## src/rtl/dbg_cmd_responder.sv

```systemverilog
// Debug host command responder: one-shot READ/WRITE to memory with ack timeout and HALT stall.
// Optional write readback verify is enabled with `define DBG_WRITE_VERIFY_EN.
module dbg_cmd_responder #(
  parameter int unsigned TIMEOUT_CYCLES = 15
) (
  input  logic        clk,
  input  logic        reset,
  input  logic [1:0]  cmd,
  input  logic [31:0] addr_in,
  input  logic [31:0] data_in,
  output logic [15:0] data_out,
  output logic        err,
  output logic        cpu_stall,
  output logic        mem_req,
  output logic        mem_we,
  output logic [31:0] mem_addr,
  output logic [31:0] mem_wdata,
  input  logic        mem_ack,
  input  logic [31:0] mem_rdata
);

  localparam logic [1:0] CMD_NOP   = 2'b00;
  localparam logic [1:0] CMD_READ  = 2'b01;
  localparam logic [1:0] CMD_WRITE = 2'b10;
  localparam logic [1:0] CMD_HALT  = 2'b11;
  localparam logic [7:0] TMO_LAST  = 8'(TIMEOUT_CYCLES - 1);

  typedef enum logic [1:0] {
    S_IDLE = 2'd0,
    S_REQ  = 2'd1,
    S_DONE = 2'd2
`ifdef DBG_WRITE_VERIFY_EN
    , S_VREQ = 2'd3
`endif
  } state_t;

  state_t      r_state, w_state_nxt;
  logic [1:0]  r_prev_cmd;
  logic [1:0]  r_cmd;
  logic [31:0] r_addr;
  logic [31:0] r_wdata;
  logic [7:0]  r_tmo;
  logic [15:0] r_data_out;
  logic        r_err;

  logic w_accept, w_busy, w_mreq, w_done_ok, w_timeout;
`ifdef DBG_WRITE_VERIFY_EN
  logic r_vgap;
  logic w_to_vreq, w_verify_ok;
`else
  logic w_unused_rdata;
  assign w_unused_rdata = &{1'b0, mem_rdata[31:16]};
`endif

  always_ff @(posedge clk) begin
    if (reset) r_state <= S_IDLE;
    else       r_state <= w_state_nxt;
  end

  always_comb begin
    w_state_nxt = r_state;
    w_accept    = 1'b0;
    w_busy      = 1'b0;
    w_mreq      = 1'b0;
    w_done_ok   = 1'b0;
    w_timeout   = 1'b0;
`ifdef DBG_WRITE_VERIFY_EN
    w_to_vreq   = 1'b0;
    w_verify_ok = 1'b0;
`endif
    case (r_state)
      S_IDLE: begin
        // Only the first cycle after leaving NOP may start a command.
        if (r_prev_cmd == CMD_NOP && (cmd == CMD_READ || cmd == CMD_WRITE)) begin
          w_accept    = 1'b1;
          w_state_nxt = S_REQ;
        end
      end
      S_REQ: begin
        w_busy = 1'b1;
        w_mreq = 1'b1;
        if (mem_ack) begin
          w_done_ok   = 1'b1;
          w_state_nxt = S_DONE;
`ifdef DBG_WRITE_VERIFY_EN
          if (r_cmd == CMD_WRITE) begin
            w_to_vreq   = 1'b1;
            w_state_nxt = S_VREQ;
          end
`endif
        end else if (r_tmo == TMO_LAST) begin
          w_timeout   = 1'b1;
          w_state_nxt = S_DONE;
        end
      end
`ifdef DBG_WRITE_VERIFY_EN
      S_VREQ: begin
        // First VREQ cycle is a request gap so the readback is a separate handshake.
        w_busy = 1'b1;
        w_mreq = !r_vgap;
        if (!r_vgap) begin
          if (mem_ack) begin
            w_verify_ok = 1'b1;
            w_state_nxt = S_DONE;
          end else if (r_tmo == TMO_LAST) begin
            w_timeout   = 1'b1;
            w_state_nxt = S_DONE;
          end
        end
      end
`endif
      S_DONE: begin
        if (cmd == CMD_NOP) w_state_nxt = S_IDLE;
      end
      default: w_state_nxt = S_IDLE;
    endcase
  end

  always_ff @(posedge clk) begin
    if (reset) begin
      r_prev_cmd <= CMD_NOP;
      r_cmd      <= CMD_NOP;
      r_addr     <= '0;
      r_wdata    <= '0;
      r_tmo      <= '0;
      r_data_out <= 16'h0000;
      r_err      <= 1'b0;
    end else begin
      r_prev_cmd <= cmd;
      if (w_accept) begin
        r_cmd   <= cmd;
        r_addr  <= addr_in;
        r_wdata <= data_in;
      end
      if (w_accept || w_done_ok)   r_tmo <= '0;
      else if (w_mreq && !mem_ack) r_tmo <= r_tmo + 8'd1;
      if (w_done_ok) begin
        r_data_out <= (r_cmd == CMD_READ) ? mem_rdata[15:0] : r_wdata[15:0];
        r_err      <= 1'b0;
      end
`ifdef DBG_WRITE_VERIFY_EN
      if (w_verify_ok) begin
        r_data_out <= mem_rdata[15:0];
        r_err      <= (mem_rdata != r_wdata);
      end
`endif
      if (w_timeout) begin
        r_data_out <= 16'hEEEE;
        r_err      <= 1'b1;
      end
    end
  end

`ifdef DBG_WRITE_VERIFY_EN
  always_ff @(posedge clk) begin
    if (reset) r_vgap <= 1'b0;
    else       r_vgap <= w_to_vreq;
  end
`endif

  assign mem_req   = w_mreq;
  assign mem_we    = (r_state == S_REQ) && (r_cmd == CMD_WRITE);
  assign mem_addr  = r_addr;
  assign mem_wdata = r_wdata;
  assign cpu_stall = w_busy || (cmd == CMD_HALT);
  assign data_out  = r_data_out;
  assign err       = r_err;

endmodule

```

## config.mk

```make
export PLATFORM = ihp-sg13g2
export DESIGN_NAME = dbg_cmd_responder
export DESIGN_NICKNAME = d
export VERILOG_FILES = /design/src/rtl/dbg_cmd_responder.sv
export SDC_FILE = /design/constraint.sdc
export NUM_CORES = 1
export LEC_CHECK = 0
export ABC_CLOCK_PERIOD_IN_PS = 3000
export BUFFER_PORTS_ARGS = -buffer_cell sg13g2_buf_2
export CAP_MARGIN = 25
export CORE_AREA = 24 24 176 179
export CTS_CLUSTER_SIZE = 4
export DETAILED_ROUTE_END_ITERATION = 7
export DIE_AREA = 0 0 200 203
export MAX_ROUTING_LAYER = Metal4
export PLACE_DENSITY_LB_ADDON = 0.08
export SYNTH_ARGS = -nofsm -noshare
export SYNTH_HDL_FRONTEND = slang
export SYNTH_SLANG_ARGS = --single-unit
```

## constraint.sdc

```tcl
create_clock -name clk -period 3 [get_ports clk]
set_clock_uncertainty 0.2 [all_clocks]
set_input_delay 0.3 -clock clk [delete_from_list [all_inputs] [get_ports clk]]
set_output_delay 0.3 -clock clk [all_outputs]
set_load 0.05 [all_outputs]
```

==> metrics.txt, run 1 <==
Crit Reg-Reg Endpoint mem_addr[21]; port buffer count 168; root buf cell buf_8; switching power 675 uW; part of the power in combinational logic 12.8%; Sw Ratio 19.5%; Worst-Margin Slew 0.328 ns; die height 203 um; Clock Power Share 34.1%; Antenna Violating Nets Remaining 0; maximum clock path buffer count 2; Skew-Pair Late Insertion Delay 0.30 ns; initial antenna violation count 0; Final Max Slew Viols 0; Clock Sinks 95; Top FF cell, synth dfrbpq_1; drt initial violations 124; drt first pass iters 4; top-area cell type share of the netlist area 58.7%; max-fanout violation count 1; Worst R2R Path Depth 7; critical path type primary input to flip-flop; layout cell share with drive strength beyond 1 23.2%; Cells after DPL 736; cell mode on critical path buf_1; full die area 40,600 um^2; Vias 3,987; CTS Buf Count 17; largest net degree at the start of global routing 17; Post-CTS Setup Bufs 0; CP Max Fanout 8; sequential area share after synthesis 58.7%; RSZ-0062 raised after global routing no; Yosys cell types 30; gr usage total 8.99%; fillers 1,340; R2R setup slack 1.37 ns; nets 922; Core Rows 40; fin crit share 64.3%; fin cells 820; Core Area 22,900 um^2; clk slew on worst S/H paths 0.03 ns; post-DR vias/cell 4.86; pwr dens 290 nW/um^2; Seq pwr share 53.2%; post-DP HPWL 15,400 um; Static Leakage 0.762 uW; Worst setup EP type flip-flop; WL/cell 23.7 um; final setup fails 0; Max-cap violations 0; min-delay worst type primary input to flip-flop; mean post-synth cell area 17.1 um^2; cell with the most instances after synthesis nand2_1; crit path launch type primary input; crit path time final 1.93 ns; CTS H-tree depth 4; Seq. cell area 4650 um^2; Max stage delay on crit path 0.38 ns; global-route wire length before repair 29,700 um; critical path required time 2.97 ns; die width 200 um; final RePlAce weighted congestion 0.673; Remaining DRCs 0; Mapped Cells 465; post-cts resize count 0; Initial Util 34.6%; Worst path slowest cell dlygate4sd3_1; # IOs 185; TritonCTS clock tree built; failing checks fanout limit; most frequent cells after synthesis 148 x nand2_1, 95 x dfrbpq_1, 81 x a21oi_1; run status finished with violations; Pint 2780 uW; final hold vios 0; Max Clock Freq 0.519 GHz; signal arrival time at the worst endpoint 1.90 ns; Reg2Reg Launch Point r_state[1]; Setup TNS Final 0 ns; CP Cell Sequence dlygate4sd3_1 > buf_2 > xor2_1 > nand2_1 > buf_1 > buf_1 > buf_1 > nand2_1 > a21oi_1; Worst slew margin 86.9%; crit path from cmd[1]; Max VDD drop 5.92 mV; synthesized area 7930 um^2; WHS 0.0682 ns; cell taking the most area after synthesis dfrbpq_1; Multi-input gate area 2780 um^2; Area growth, synth to finish 50.1%; Synth Warn # 1; top cells by area, synth dfrbpq_1 59%, nand2_1 14%, a21oi_1 9.3%, a21o_1 2.1%, a22oi_1 1.6%; diode count 0; register bit total from synthesis 95; Tap Count 0; Critical Path End mem_addr[21]; vias in the first global route 4,361; grt total ovfl 0; final WL 19,400 um
==> how the worst min path moves through the flow <==
stage	startpoint	endpoint	slack (ns)	cells past startpoint
after floorplan	r_cmd[1]	r_cmd[1]	0.1	2
after global placement	mem_addr[17]	mem_addr[17]	0.09	2
after detailed placement	mem_wdata[22]	mem_wdata[22]	0.09	2
after CTS	mem_ack	r_tmo[0]	0.06	4
after global routing	mem_rdata[13]	data_out[13]	0.07	4
final	mem_ack	r_tmo[0]	0.07	4
==> final cells by class <==
type                       instances  share of cell area (%)
inverter                          17                   0.884
clock buffer                      17                    6.30
clock inverter                     1                  0.0457
multi-input combinational        318                    23.4
tie                               95                    5.79
timing repair buffer             277                    24.5
sequential                        95                    39.1
==> layer usage <==
layer / GRT usage [%] / wire (um) / up-vias
Metal1: - / - / 2216
Metal3: 10.7 / 9020 / 18
Metal4: 0 / 36 / 0
Metal2: 15.8 / 10400 / 1753
Metal5: - / 0 / -
==> layout by cell type (no fill, tap or decap) <==
cell           Yosys  routed
a21o_1            13      13
a21oi_1           81      81
a22oi_1           12      12
and2_1             2       2
buf_1             15      42
buf_16             0      16
buf_2              9     169
buf_8              5       1
dfrbpq_1          95      95
dlygate4sd3_1      0      66
inv_1             16      17
inv_8              1       1
mux2_1             4       4
nand2_1          148     148
nand2b_1           8       8
nand3_1            2       2
nand3b_1           1       1
nand4_1            1       1
nor2_1            15      15
nor2b_1            4       4
nor3_1             5       5
nor3_2             1       1
nor4_1             2       2
nor4_2             1       1
o21ai_1            6       6
or2_2              1       1
or3_1              1       1
or4_1              1       1
tiehi              1      95
xnor2_1            8       8
xor2_1             1       1
==> sequential cells by signal, indices dropped and copies added (netlist names) <==
name and flops:
mem_wdata 32, r_prev_cmd 2, r_cmd 2, r_state 2, err 1, data_out 16
mem_addr 32, r_tmo 8
==> power by group through the flow <==
stage          clock [uW]  sequential, uW  combinational [uW]
2_1_floorplan           0            1960                 155
3_3_place_gp            0            1850                 389
3_5_place_dp            0            1850                 390
4_1_cts              1210            1840                 445
5_1_grt              1250            1840                 481
6_report             1180            1840                 441
==> cells by family (layout without fill, tap and decap cells) <==
logic type,count (synthesis),in the layout,synth area share (%)
AND/OR/NAND/NOR,193,193,18.9
AO/OA/AOI/OAI,112,112,13.7
flip-flops,95,95,58.7
buffers and inverters,51,312,6.13
XOR/XNOR,9,9,1.65
multiplexers,4,4,0.915
other,1,95,0.0915
==> worst max-delay path, delay by kind of cell <==
family                 cells  cell delay [ns]
AO/OA/AOI/OAI              1             0.08
XOR/XNOR                   1             0.12
buffers and inverters      5             1.15
AND/OR/NAND/NOR            2             0.25
==> repair_timing <==
item / in CTS / in global routing
setup endpoints to repair: 0 / 0
endpoints found under the hold margin: 66 / 0
hold buffers: 66 / 0
==> through the flow <==
| stage | instance area [um^2] | setup WS (ns) | power [uW] | utilization [%] |
|---|---|---|---|---|
| 2_1_floorplan | 8610 | 1.63 | 2110 | - |
| 3_3_place_gp | 10100 | 1.16 | 2240 | 43.9 |
| 3_5_place_dp | 10100 | 1.14 | 2240 | 43.9 |
| 4_1_cts | 11900 | 1.05 | 3490 | 51.9 |
| 5_1_grt | 11900 | 0.928 | 3580 | 51.9 |
| 6_report | 11900 | 1.07 | 3460 | 51.9 |
No activity file was read; power rests on OpenSTA's default activity.
==> run 2, diff against run 1 <==
--- a/config.mk
+++ b/config.mk
@@ -5,7 +5,7 @@
 export SDC_FILE = /design/constraint.sdc
 export NUM_CORES = 1
 export LEC_CHECK = 0
-export ABC_CLOCK_PERIOD_IN_PS = 3000
+export ABC_CLOCK_PERIOD_IN_PS = 1700
 export BUFFER_PORTS_ARGS = -buffer_cell sg13g2_buf_2
 export CAP_MARGIN = 25
 export CORE_AREA = 24 24 176 179
==> constraint.sdc (replaced) <==
create_clock -name clk -period 1.7 [get_ports clk]
set_clock_uncertainty 0.2 [all_clocks]
set_input_delay 0.17 -clock clk [delete_from_list [all_inputs] [get_ports clk]]
set_output_delay 0.17 -clock clk [all_outputs]
set_load 0.05 [all_outputs]
==> metrics.txt, run 2 (same netlist as run 1, synthesis figures left out) <==
run status finished with violations; failing checks fanout limit; WL/cell 23.7 um (+0.22%); worst hold start mem_wdata[17]; Post-Place Setup Slack 0.256 ns (-0.887 ns); pwr dens 500 nW/um^2 (+72%); Core Rows 40 (unchanged); Post-CTS Setup Bufs 0 (unchanged); max-fanout violation count 1 (unchanged); Initial Util 34.6% (unchanged); Worst slew margin 85.5% (-1.5 points); final RePlAce weighted congestion 0.674 (+0.13%); fin crit share 89.1%; Max stage delay on crit path 0.37 ns (about the same); Max Clock Freq 0.660 GHz; drt initial violations 131 (+5.6%); Clock Sinks 95 (unchanged); crit path launch type primary input; critical path required time 1.67 ns (-1.30 ns); final WL 20,000 um (+2.9%); crit path time final 1.52 ns; Antenna Violating Nets Remaining 0 (unchanged); post-DR vias/cell 4.83 (-0.56%); Metal4 routed WL 137 um (+280%); drt first pass iters 4 (unchanged); Reg2Reg Launch Point r_state[0]; fin cells 842 (+2.7%); crit path from cmd[1]; maximum clock path buffer count 2 (unchanged); CP Cell Sequence dlygate4sd3_1 > buf_2 > xor2_1 > nand2_1 > buf_1 > buf_1 > nand2_1 > a21oi_1; commonest non-fill, non-tap cell in the layout buf_2; Worst setup EP type flip-flop; grt total ovfl 0 (unchanged); routed wl Metal3 9090 um (+0.75%); Seq pwr share 52.9% (-0.3 points); Sw Ratio 19.5% (-0.060 points); largest net degree at the start of global routing 17 (unchanged); diode count 0 (unchanged); part of the power in combinational logic 13.4% (+0.6 points); Final Max Slew Viols 0 (unchanged); TritonCTS clock tree built; root buf cell buf_8; full die area 40,600 um^2 (unchanged); vias in the first global route 4,524 (+3.7%); layout cell share with drive strength beyond 1 23.6% (+0.46 points); clk slew on worst S/H paths 0.03 ns (about the same); WHS 0.0958 ns (+0.0276 ns); Setup TNS Final 0 ns (unchanged); final hold vios 0 (unchanged); Seq. cell area 4650 um^2 (unchanged); gr usage total 9.35% (+0.35 points); critical path type primary input to flip-flop; Setup WS post-layout 0.185 ns (-0.887 ns); min-delay worst type flip-flop to flip-flop; Max VDD drop 7.84 mV (+32%); most frequent cells in the layout 176 x buf_2, 148 x nand2_1, 95 x dfrbpq_1, 95 x tiehi, 84 x dlygate4sd3_1; global-route wire length before repair 31,000 um (+4.4%); Worst-Margin Slew 0.364 ns (+0.0366 ns); Core Area 22,900 um^2 (unchanged); R2R setup slack 0.30 ns (-1.07 ns); initial antenna violation count 0 (unchanged); Max-cap violations 0 (unchanged); die height 203 um (unchanged); top routing layer in use Metal4; Layout Utilization 53.5% (+1.6 points); nets 944 (+2.4%); CTS H-tree depth 4 (unchanged); Vias 4,071 (+2.1%); fillers 1,271 (-5.1%); RSZ-0062 raised after global routing no; final setup fails 0 (unchanged); # IOs 185 (unchanged); switching power 1190 uW (+77%); Skew-Pair Late Insertion Delay 0.30 ns (about the same); Pint 4940 uW (+78%); Clock Power Share 33.8% (-0.3 points); Multi-input gate area 2780 um^2 (unchanged); Cells after DPL 740 (+0.54%); Static Leakage 0.758 uW (-0.48%); Worst path slowest cell dlygate4sd3_1; die width 200 um (unchanged); Area growth, synth to finish 54.6%; Tap Count 0 (unchanged); port buffer count 168 (unchanged); Remaining DRCs 0 (unchanged); CTS Buf Count 17 (unchanged); CP Max Fanout 8 (unchanged); post-DP HPWL 15,700 um (+2.0%); signal arrival time at the worst endpoint 1.49 ns (-0.41 ns); Metal2 wire length 10,800 um (+3.8%)
==> run 2: per-stage QoR <==
stage	cell area, um^2	total power [uW]
3_3_place_gp	10100	3970
3_5_place_dp	10100	3980
6_report	12300	6130
2_1_floorplan	8610	3730
5_1_grt	12300	6360
4_1_cts	12300	6200
==> run 2: what timing repair did <==
action / in CTS / in global routing
endpoints found under the hold margin: 86 / 0
gates resized for setup: 0 / 0
hold buffers: 84 / 0
==> run 2: area by class of cell <==
cell class / instances / area share, %
tie cells: 95 / 5.62
clock inverters: 1 / 0.0444
multi-input cells: 318 / 22.7
clock buffers: 17 / 6.11
repair buffers: 299 / 26.7
inverters: 17 / 0.858
flip-flops and latches: 95 / 38.0
==> run 2: final timing paths <==
check | depth (start not counted) | endpoint
max reg2reg | 5 | data_out[13]
min reg2reg | 2 | mem_wdata[17]
min | 2 | mem_wdata[17]
max | 8 | mem_addr[12]
==> run 2: routing by layer <==
metal	vias to the layer above	global-route usage, %
Metal4	0	0
Metal3	22	11.2
Metal5	-	-
Metal2	1790	16.3
Metal1	2259	-
==> run 2: power groups by stage <==
stage	clock (uW)	combinational, uW	sequential, uW
finish	2070	819	3240
CTS	2130	826	3240
detailed placement	0	705	3270
floorplan	0	273	3460
global route	2210	894	3250
global placement	0	700	3270
==> run 2: worst max-delay path, delay by kind of cell <==
family,cells,cell delay (ns)
buf+inv,4,0.91
xor+xnor,1,0.12
compound gates,1,0.08
simple gates,2,0.21
==> run 3, diff against run 2 <==
--- a/config.mk
+++ b/config.mk
@@ -5,13 +5,13 @@
 export SDC_FILE = /design/constraint.sdc
 export NUM_CORES = 1
 export LEC_CHECK = 0
-export ABC_CLOCK_PERIOD_IN_PS = 1700
-export BUFFER_PORTS_ARGS = -buffer_cell sg13g2_buf_2
+export ABC_CLOCK_PERIOD_IN_PS = 1400
 export CAP_MARGIN = 25
 export CORE_AREA = 24 24 176 179
 export CTS_CLUSTER_SIZE = 4
 export DETAILED_ROUTE_END_ITERATION = 7
 export DIE_AREA = 0 0 200 203
+export DONT_BUFFER_PORTS = 1
 export MAX_ROUTING_LAYER = Metal4
 export PLACE_DENSITY_LB_ADDON = 0.08
 export SYNTH_ARGS = -nofsm -noshare
==> constraint.sdc (replaced) <==
create_clock -name clk -period 1.4 [get_ports clk]
set_clock_uncertainty 0.2 [all_clocks]
set_input_delay 0.14 -clock clk [delete_from_list [all_inputs] [get_ports clk]]
set_output_delay 0.14 -clock clk [all_outputs]
set_load 0.05 [all_outputs]
==> metrics.txt, run 3 (same netlist as run 1, synthesis figures left out) <==
run status finished with violations; failing checks hold timing, fanout limit; global-route wire length before repair 27,600 um (-11%); Metal2 wire length 10,400 um (-3.1%); signal arrival time at the worst endpoint 1.32 ns (-0.17 ns); critical path required time 1.36 ns (-0.31 ns); Initial Util 34.6% (unchanged); Final Max Slew Viols 0 (unchanged); routed wl Metal3 8970 um (-1.2%); fin crit share 97.3%; TritonCTS clock tree built; min-delay worst type primary input to flip-flop; max-fanout violation count 2 (+1); Skew-Pair Late Insertion Delay 0.30 ns (about the same); RSZ-0062 raised after global routing yes; clk slew on worst S/H paths 0.03 ns (about the same); part of the power in combinational logic 9.1% (-4.3 points); Tap Count 0 (unchanged); Worst slew margin 89.0% (+3.5 points); Worst-Margin Slew 0.277 ns (-0.0875 ns); fillers 1,325 (+4.2%); nets 799 (-15%); Static Leakage 0.809 uW (+6.8%); Seq pwr share 56.5% (+3.6 points); Pint 5930 uW (+20%); WHS -0.227 ns (-0.322 ns); gr usage total 8.62% (-0.72 points); die width 200 um (unchanged); Layout Utilization 48.7% (-4.7 points); critical path type flip-flop to flip-flop; switching power 1450 uW (+21%); Metal4 routed WL 128 um (-6.6%); # IOs 185 (unchanged); CP Max Fanout 8 (unchanged); CTS H-tree depth 4 (unchanged); Antenna Violating Nets Remaining 0 (unchanged); Max stage delay on crit path 0.19 ns (-0.18 ns); Max Clock Freq 0.734 GHz; grt total ovfl 0 (unchanged); full die area 40,600 um^2 (unchanged); CTS Buf Count 17 (unchanged); maximum clock path buffer count 2 (unchanged); die height 203 um (unchanged); Vias 3,639 (-11%); fin cells 697 (-17%); final WL 19,500 um (-2.3%); initial antenna violation count 0 (unchanged); root buf cell buf_8; WL/cell 28.0 um (+18%); Clock Sinks 95 (unchanged); Remaining DRCs 0 (unchanged); Cells after DPL 583 (-21%); largest net degree at the start of global routing 74 (+57); post-DP HPWL 14,500 um (-7.7%); Sw Ratio 19.6% (+0.17 points); drt initial violations 151 (+15%); Max VDD drop 15.0 mV (+91%); commonest non-fill, non-tap cell in the layout nand2_1; Area growth, synth to finish 40.9%; post-DR vias/cell 5.22 (+8.0%); crit path time final 1.36 ns; Clock Power Share 34.4% (+0.6 points); Multi-input gate area 2800 um^2 (+0.65%); crit path launch type flip-flop; pwr dens 660 nW/um^2 (+32%); cell mode on critical path buf_1; Core Rows 40 (unchanged); Seq. cell area 4660 um^2 (about the same); drt first pass iters 4 (unchanged); diode count 0 (unchanged); most frequent cells in the layout 147 x nand2_1, 95 x tiehi, 94 x dfrbpq_1; Worst path slowest cell dfrbpq_2; final RePlAce weighted congestion 0.664 (-1.5%); port buffer count 0 (-100%); final hold vios 81 (+81); vias in the first global route 3,669 (-19%); final setup fails 0 (unchanged); layout cell share with drive strength beyond 1 7.17% (-16 points); Worst setup EP type flip-flop; Max-cap violations 0 (unchanged); CP Cell Sequence nor4_2 > and2_2 > buf_2 > buf_1 > buf_1 > buf_8 > nand2_1 > a21oi_1; Core Area 22,900 um^2 (unchanged); Overall Power 7380 uW (+20%)
==> run 3: cell types whose count changed in the layout (fill, tap and decap cells not counted), sizes merged <==
cell / delta
buf: -148
dlygate4sd3: +3
==> run 3: critical path: cells and delay by family (launching register included) <==
kind / cells / cell delay [ns]
AO/OA/AOI/OAI: 1 / 0.09
flip-flops: 1 / 0.19
buffers and inverters: 4 / 0.33
AND/OR/NAND/NOR: 3 / 0.41
==> run 3: worst paths after layout <==
check / start / end / depth (start not counted) / slack [ns]
worst max-delay path: r_state[1] / mem_addr[29] / 8 / 0.04
worst min register to register: mem_wdata[12] / mem_wdata[12] / 2 / 0.11
worst max register to register: r_state[1] / mem_addr[29] / 8 / 0.04
worst min-delay path: addr_in[9] / mem_addr[9] / 2 / -0.23
==> run 3: area by class of cell <==
class	count	share of cell area [%]
Sequential cell	95	41.7
Inverter	17	0.942
Tie cell	95	6.17
Clock inverter	1	0.0487
Multi-Input combinational cell	318	25.1
Timing Repair Buffer	154	19.4
Clock buffer	17	6.71
==> run 3: timing repair <==
item	in CTS	in global routing
hold buffers	54	35
setup endpoints to repair	33	67
endpoints found under the hold margin	95	80
resized for setup	9	19
gates cloned	0	0
pin swaps	0	6
setup buffers	1	6
==> run 3: layer usage <==
layer	vias to the layer above	track usage (%)	share of wire (%)
Metal1	1973	-	-
Metal2	1629	14.7	53
Metal3	37	10.7	46
Metal4	0	0	0.66
Metal5	-	-	0
==> run 3: power groups by stage <==
stage / combinational (uW) / clock, uW / sequential [uW]
2_1_floorplan: 332 / 0 / 4200
3_3_place_gp: 436 / 0 / 4200
3_5_place_dp: 442 / 0 / 4210
4_1_cts: 550 / 2600 / 4170
5_1_grt: 744 / 2700 / 4180
6_report: 675 / 2540 / 4170
==> run 3: through the flow <==
stage | setup slack (ns) | TNS, ns | instance area, um^2
after detailed placement | -0.128 | -2.26 | 8710
final | 0.0382 | 0 | 11200
after floorplan | 0.193 | 0 | 8610
after CTS | 0.00588 | 0 | 10400
after global routing | -0.0291 | -0.0958 | 11200
after global placement | 0.0595 | 0 | 8710
